**src/rtl/mio_bus_arb.sv**
```systemverilog
// Two-master round-robin bus arbiter with bounded bursts, one-cycle acks and captured read data.
// Optional feature macro: MIO_ARB_LOCK_EN adds m0_lock/m1_lock to hold a grant past BURST_MAX.
module mio_bus_arb #(
  parameter int unsigned BURST_MAX = 4
) (
  input  logic        clk,
  input  logic        rst,
  input  logic        m0_req,
  input  logic [31:0] m0_addr,
  input  logic        m0_we,
  input  logic [31:0] m0_wdata,
  input  logic        m1_req,
  input  logic [31:0] m1_addr,
  input  logic        m1_we,
  input  logic [31:0] m1_wdata,
`ifdef MIO_ARB_LOCK_EN
  input  logic        m0_lock,
  input  logic        m1_lock,
`endif
  output logic        m0_gnt,
  output logic        m1_gnt,
  output logic        m0_ack,
  output logic        m1_ack,
  output logic [31:0] m0_rdata,
  output logic [31:0] m1_rdata,
  output logic [31:0] bus_addr,
  output logic        bus_we,
  output logic [31:0] bus_wdata,
  input  logic [31:0] bus_rdata,
  output logic        busy
);

  localparam int unsigned CNT_W  = 4;
  localparam int unsigned DATA_W = 32;

  typedef enum logic [1:0] {IDLE, GNT0, GNT1} state_e;

  state_e              state_q, state_d;
  logic [CNT_W-1:0]    cnt_q, cnt_d;
  logic                last_q, last_d;
  logic                gnt0_q, gnt1_q, busy_q;
  logic                ack0_q, ack0_d, ack1_q, ack1_d;
  logic [DATA_W-1:0]   rdata0_q, rdata0_d, rdata1_q, rdata1_d;
  logic                cur_req_c, oth_req_c, lock_c, limit_c;

  // Next-state, burst accounting and combinational bus mux.
  always_comb begin
    state_d   = state_q;
    cnt_d     = cnt_q;
    last_d    = last_q;
    ack0_d    = 1'b0;
    ack1_d    = 1'b0;
    rdata0_d  = rdata0_q;
    rdata1_d  = rdata1_q;
    bus_addr  = '0;
    bus_wdata = '0;
    bus_we    = 1'b0;
    cur_req_c = 1'b0;
    oth_req_c = 1'b0;
    lock_c    = 1'b0;

    case (state_q)
      GNT0: begin
        cur_req_c = m0_req;
        oth_req_c = m1_req;
        bus_addr  = m0_addr;
        bus_wdata = m0_wdata;
        bus_we    = m0_we & m0_req;
        ack0_d    = m0_req;
        if (m0_req) rdata0_d = bus_rdata;
`ifdef MIO_ARB_LOCK_EN
        lock_c    = m0_lock;
`endif
      end
      GNT1: begin
        cur_req_c = m1_req;
        oth_req_c = m0_req;
        bus_addr  = m1_addr;
        bus_wdata = m1_wdata;
        bus_we    = m1_we & m1_req;
        ack1_d    = m1_req;
        if (m1_req) rdata1_d = bus_rdata;
`ifdef MIO_ARB_LOCK_EN
        lock_c    = m1_lock;
`endif
      end
      default: ;
    endcase

    // The transfer in progress is the one that reaches the burst limit.
    limit_c = (cnt_q >= CNT_W'(BURST_MAX - 1)) && !lock_c;

    case (state_q)
      IDLE: begin
        cnt_d = '0;
        if (m0_req && (!m1_req || last_q)) state_d = GNT0;
        else if (m1_req)                   state_d = GNT1;
      end
      GNT0, GNT1: begin
        if (cur_req_c && !limit_c) begin
          cnt_d = (cnt_q == '1) ? cnt_q : cnt_q + CNT_W'(1);
        end else begin
          cnt_d = '0;
          if (oth_req_c)       state_d = (state_q == GNT0) ? GNT1 : GNT0;
          else if (!cur_req_c) state_d = IDLE;
        end
      end
      default: begin
        state_d = IDLE;
        cnt_d   = '0;
      end
    endcase

    if (state_d == GNT0) last_d = 1'b0;
    if (state_d == GNT1) last_d = 1'b1;
  end

  always_ff @(posedge clk) begin
    if (rst) begin
      state_q  <= IDLE;
      cnt_q    <= '0;
      last_q   <= 1'b1;
      gnt0_q   <= 1'b0;
      gnt1_q   <= 1'b0;
      busy_q   <= 1'b0;
      ack0_q   <= 1'b0;
      ack1_q   <= 1'b0;
      rdata0_q <= '0;
      rdata1_q <= '0;
    end else begin
      state_q  <= state_d;
      cnt_q    <= cnt_d;
      last_q   <= last_d;
      gnt0_q   <= (state_d == GNT0);
      gnt1_q   <= (state_d == GNT1);
      busy_q   <= (state_d != IDLE);
      ack0_q   <= ack0_d;
      ack1_q   <= ack1_d;
      rdata0_q <= rdata0_d;
      rdata1_q <= rdata1_d;
    end
  end

  assign m0_gnt   = gnt0_q;
  assign m1_gnt   = gnt1_q;
  assign busy     = busy_q;
  assign m0_ack   = ack0_q;
  assign m1_ack   = ack1_q;
  assign m0_rdata = rdata0_q;
  assign m1_rdata = rdata1_q;

endmodule

```
**config.mk**
```make
export PLATFORM = asap7
export DESIGN_NAME = mio_bus_arb
export DESIGN_NICKNAME = d
export VERILOG_FILES = /design/src/rtl/mio_bus_arb.sv
export SDC_FILE = /design/constraint.sdc
export NUM_CORES = 1
export LEC_CHECK = 0
export ABC_AREA = 1
export BUFFER_PORTS_ARGS = -buffer_cell BUFx3_ASAP7_75t_R
export CORE_UTILIZATION = 47
export CORNER = BC
export CTS_CLUSTER_SIZE = 24
export DETAILED_ROUTE_END_ITERATION = 16
export MAX_ROUTING_LAYER = M5
export PLACE_DENSITY = 0.89
export SYNTH_ARGS = -nofsm -noshare
export SYNTH_HDL_FRONTEND = slang
export SYNTH_SLANG_ARGS = --single-unit
```
**constraint.sdc**
```tcl
# times in ps, capacitances in fF
create_clock -name clk -period 421 [get_ports clk]
set_input_delay 63.15 -clock clk [delete_from_list [all_inputs] [get_ports clk]]
set_output_delay 63.15 -clock clk [all_outputs]
set_load 1 [all_outputs]
```
==> run summary, run 1 <==
Status -> complete, no violations
Global-route wire length before repair -> 2580 um
Crit end category -> output port
GRT overflow -> 0
Post-route DRC -> 0
Drt total wl -> 1730 um
Worst clock skew -> 3.26 ps
Num rows -> 39
Power per cell area -> 9520 mW/mm^2
Post CTS Setup Buffer Count -> 0
Register bit total from synthesis -> 74
Vias per cell -> 6.55
First drt pass iteration count -> 4
TritonCTS buffer count -> 9
Mapped Cells -> 420
Total GRT Usage -> 16.0%
FMAX -> 2820 MHz
H-tree lvl count -> 3
Peak supply drop -> 3330 uV
P_leak -> 57.0 nW
Total Neg Setup Slack -> 0 ps
CP Class -> flip-flop to output port
CP Max Fanout -> 36
Most frequent cells in the layout -> BUFx3 (301), OA21x2 (128), DFFHQNx1 (74), INVx1 (73), AO22x1 (64)
Data arrival, critical path -> 292 ps
RSZ-0062 raised after global routing -> false
Slew Viols, Final -> 0
# setup viols final -> 0
Starting Density -> 48.3%
YS warnings -> 1
Clock Tree Root -> BUFx4
Critical Path RT -> 358 ps
Placed instance area -> 80.2 um^2
Die W -> 12.8 um
Initial DRC count -> 87
Port Buffers -> 299
Yosys cell types -> 27
Clock tree buffer depth -> 2
Die Y -> 12.8 um
Core Area -> 113 um^2
Via Count -> 5,109
I/O pin count -> 300
Least-Margin Pin Slew -> 190 ps
Register area share after synthesis -> 39.5%
Layout net count -> 863
Synthesized area per cell -> 0.130 um^2
Area Overhead vs Synth -> 51.0%
Hold buffer count at CTS -> 0
Maxcap violations -> 0
N_diodes -> 0
Design area -> 82.4 um^2
Worst Setup Start Kind -> flip-flop
Clk sink count -> 74
WL M4 -> 220 um
Post-CTS resize count -> 0
Relative slew margins -> 40.7%
Most common cell after layout, fill and taps aside -> BUFx3
ANT nets after route -> 0
Wire length on M2 -> 581 um
HPWL Detailed -> 1380 um
Period Utilization, post-route -> 84.4%
Mapped Area -> 54.6 um^2
Reg clk slew, reported paths -> 19 ps
Share of post-route cells with drive strength above 1 -> 66.0%
M3 WL -> 765 um
Crit path time final -> 355 ps
GPL Wtd Cong -> 0.665
Average wire per standard cell -> 2.22 um
CTS tree -> done
Clk Latency, worst-skew pair -> 47 ps
Worst hold path class -> input pin to flip-flop
Die area -> 163 um^2
Hold Vio Cnt, Final -> 0
Vias in the first global route -> 4,975
Largest net degree at the start of global routing -> 68
## worst paths after layout
kind,from,endpoint,slack (ps),depth (start not counted)
max,state_q[0],bus_wdata[16],66,4
min,rst,busy,25,2
max reg2reg,state_q[1],m1_rdata[30],140,4
min reg2reg,last_q,last_q,50,3
## stage by stage
step	setup WS (ps)	power [mW]	hold WS (ps)	instances	util [%]
finish	65.8	0.785	25.1	780	72.9
global route	55.7	0.805	23.4	780	72.9
CTS	70.0	0.787	24.5	780	72.9
detailed placement	122	0.583	49.8	764	70.9
global placement	129	0.580	49.5	764	70.9
floorplan	219	0.458	48.0	421	-
## cells in the mapped netlist
cell type | number | area [um^2]
AO22x1 | 64 | 8.40
AOI21x1 | 3 | 0.350
OAI21x1 | 5 | 0.583
INVx3 | 1 | 0.0729
NOR2x1 | 8 | 0.700
AND3x1 | 2 | 0.175
NAND3x1 | 1 | 0.160
OR2x2 | 1 | 0.0875
INVx2 | 1 | 0.0583
XOR2x2 | 2 | 0.321
INVx11 | 1 | 0.190
INVx4 | 1 | 0.0875
NOR3x1 | 2 | 0.321
BUFx3 | 5 | 0.437
OA21x2 | 128 | 13.1
BUFx12f | 2 | 0.525
AO32x1 | 1 | 0.117
BUFx2 | 29 | 2.11
INVx1 | 73 | 3.19
NOR3x2 | 1 | 0.292
DFFHQNx1 | 74 | 21.6
NOR2x2 | 3 | 0.437
TIELOx1 | 1 | 0.0437
AO21x1 | 1 | 0.0875
OA211x2 | 2 | 0.233
NAND2x2 | 5 | 0.729
NAND2x1 | 3 | 0.262
## cells by family after synthesis
kind of cell	count (synthesis)	share of synthesized area, %
compound gates	204	41.8
buf+inv	113	12.2
xor+xnor	2	0.587
flops	74	39.5
other cells	1	0.0801
simple gates	26	5.79
## area by class of cell
type                       instances  area [um^2]
inverter                          77         3.60
fill                             605         30.7
multi-input combinational        232         26.3
tie                                2       0.0875
clock buffer                      13         1.74
clock inverter                     3        0.525
timing repair buffer             301         26.3
tap                               78         2.27
sequential                        74         21.6
## worst max-delay path, cell delays in order (launching register included)
cell	delay [ps]
DFFHQNx1	77
NOR2x1	72
BUFx3	46
AO22x1	29
BUFx3	14
## per-layer routing
layer / share of wire [%] / global-route usage (%)
M5: 9.5 / 6.35
M2: 34 / 25.2
M3: 44 / 23.8
M6: 0 / -
M7: 0 / -
M4: 13 / 5.30
## sequential cells by signal (all words and copies together) (netlist names)
register and count:
m1_rdata 32, state_q 2, busy 1, m0_ack 1
m1_ack 1, cnt_q 4, m0_rdata 32, last_q 1
## power by group
part           internal [mW]  leakage [nW]  switching, mW  total [mW]
clock                  0.111          1.71          0.101       0.212
sequential             0.297          12.1         0.0103       0.307
combinational          0.161          43.2          0.105       0.266
Note: power is estimated with default switching activity, not from simulation.
==> run 2, diff against run 1 <==
--- a/config.mk
+++ b/config.mk
@@ -7,12 +7,12 @@
 export LEC_CHECK = 0
 export ABC_AREA = 1
 export BUFFER_PORTS_ARGS = -buffer_cell BUFx3_ASAP7_75t_R
-export CORE_UTILIZATION = 47
+export CORE_UTILIZATION = 44
 export CORNER = BC
 export CTS_CLUSTER_SIZE = 24
 export DETAILED_ROUTE_END_ITERATION = 16
 export MAX_ROUTING_LAYER = M5
-export PLACE_DENSITY = 0.89
+export PLACE_DENSITY = 0.84
 export SYNTH_ARGS = -nofsm -noshare
 export SYNTH_HDL_FRONTEND = slang
 export SYNTH_SLANG_ARGS = --single-unit
==> constraint.sdc (replaced) <==
# times in ps, capacitances in fF
create_clock -name clk -period 360 [get_ports clk]
set_input_delay 54 -clock clk [delete_from_list [all_inputs] [get_ports clk]]
set_output_delay 54 -clock clk [all_outputs]
set_load 1 [all_outputs]
==> run 2 against run 1 <==
Effect of this change: power up 16%; non-clock buffer count up 1; clock skew is 0.83 ps lower; critical path depth is the same; combinational power is 17% higher; critical path type unchanged; largest cell class unchanged.
==> run summary, run 2 (same netlist as run 1, synthesis figures left out) <==
RSZ-0062 raised after global routing -> false
Clk sink count -> 74
Num rows -> 40
Die area -> 173 um^2
I/O pin count -> 300
Post-route DRC -> 0
PnR worst setup slack -> 21.1 ps
# setup viols final -> 0
Maxcap violations -> 0
Largest net degree at the start of global routing -> 68
HPWL Detailed -> 1420 um
FMAX -> 2950 MHz
Status -> complete, no violations
Port Buffers -> 299
Internal reg-to-reg setup slack -> 93 ps
Hold Vio Cnt, Final -> 0
ANT nets after route -> 0
Drt total wl -> 1740 um
Peak supply drop -> 4160 uV
N_diodes -> 0
Placed instance area -> 80.4 um^2
Layout net count -> 864
Most common cell after layout, fill and taps aside -> BUFx3
Setup WS pre-CTS -> 76.6 ps
Post CTS Setup Buffer Count -> 0
Data arrival, critical path -> 285 ps
CP startpoint -> state_q[0]
Via Count -> 5,173
Clk Latency, worst-skew pair -> 46 ps
Crit end category -> output port
CP Class -> flip-flop to output port
Clock Tree Root -> BUFx4
Worst clock skew -> 2.43 ps
Most frequent cells in the layout -> BUFx3 (301), OA21x2 (128), DFFHQNx1 (74), INVx1 (73), AO22x1 (64)
Util after Layout -> 69.0%
Relative slew margins -> 33.2%
Hold buffer count at CTS -> 0
Average wire per standard cell -> 2.22 um
Initial DRC count -> 61
Vias in the first global route -> 5,009
Starting Density -> 45.7%
Least-Margin Pin Slew -> 214 ps
CP Max Fanout -> 34
Vias per cell -> 6.62
Post-CTS resize count -> 0
WHS Path Cells -> 2
Design area -> 82.6 um^2
Hold path startpoint -> rst
Total Neg Setup Slack -> 0 ps
Worst hold path class -> input pin to flip-flop
First drt pass iteration count -> 3
Area Overhead vs Synth -> 51.1%
Total GRT Usage -> 15.3%
Share of post-route cells with drive strength above 1 -> 66.0%
Slew Viols, Final -> 0
H-tree lvl count -> 3
Crit path time final -> 339 ps
Final Power -> 0.911 mW
GRT overflow -> 0
Die Y -> 13.1 um
Power per cell area -> 11,000 mW/mm^2
Die W -> 13.1 um
Critical Path RT -> 306 ps
P_leak -> 57.1 nW
TritonCTS buffer count -> 9
Clock tree buffer depth -> 2
Core Area -> 120 um^2
Reg clk slew, reported paths -> 18 ps
CTS tree -> done
Filler cell count -> 648
GPL Wtd Cong -> 0.631
Worst Setup Start Kind -> flip-flop
Period Utilization, post-route -> 94.1%
Global-route wire length before repair -> 2630 um
FF-to-FF path depth -> 6
Worst r2r src -> state_q[0]
-- run 2: report_power, final --
part           switching (mW)  internal (mW)
combinational           0.123          0.189
sequential             0.0118          0.347
clock                   0.118          0.123
-- run 2: through the flow --
| step | hold slack [ps] | cells |
|---|---|---|
| after floorplan | 48.0 | 421 |
| after global placement | 49.4 | 767 |
| after detailed placement | 50.1 | 767 |
| after CTS | 16.1 | 782 |
| after global routing | 15.6 | 782 |
| final | 17.4 | 782 |
-- run 2: worst paths after layout --
| check | to |
|---|---|
| setup / recovery | bus_we |
| hold / removal | busy |
| setup reg to reg | busy |
| hold reg to reg | last_q |
-- run 2: per-layer routing --
metal	wire length [um]	track usage, %	vias to the layer above
M7	0	-	-
M1	-	-	1979
M6	0	-	0
M2	610	24.1	2550
M4	214	5.27	193
M3	738	21.5	451
M5	174	7.25	0
-- run 2: critical path, cell delays in order (launching register included) --
cell      delay, ps
DFFHQNx1         77
NOR2x1           74
BUFx6f           37
AO32x1           28
BUFx3            14
-- run 2: layout make-up --
class / instances / area [um^2] / area share (%)
Clock buffer: 11 / 1.59 / 1.93
Sequential cell: 74 / 21.6 / 26.1
Tap cell: 80 / 2.33 / 2.83
Clock inverter: 4 / 0.569 / 0.689
Multi-Input combinational cell: 232 / 26.3 / 31.9
Tie cell: 2 / 0.0875 / 0.106
Timing Repair Buffer: 302 / 26.5 / 32.1
Inverter: 77 / 3.60 / 4.36
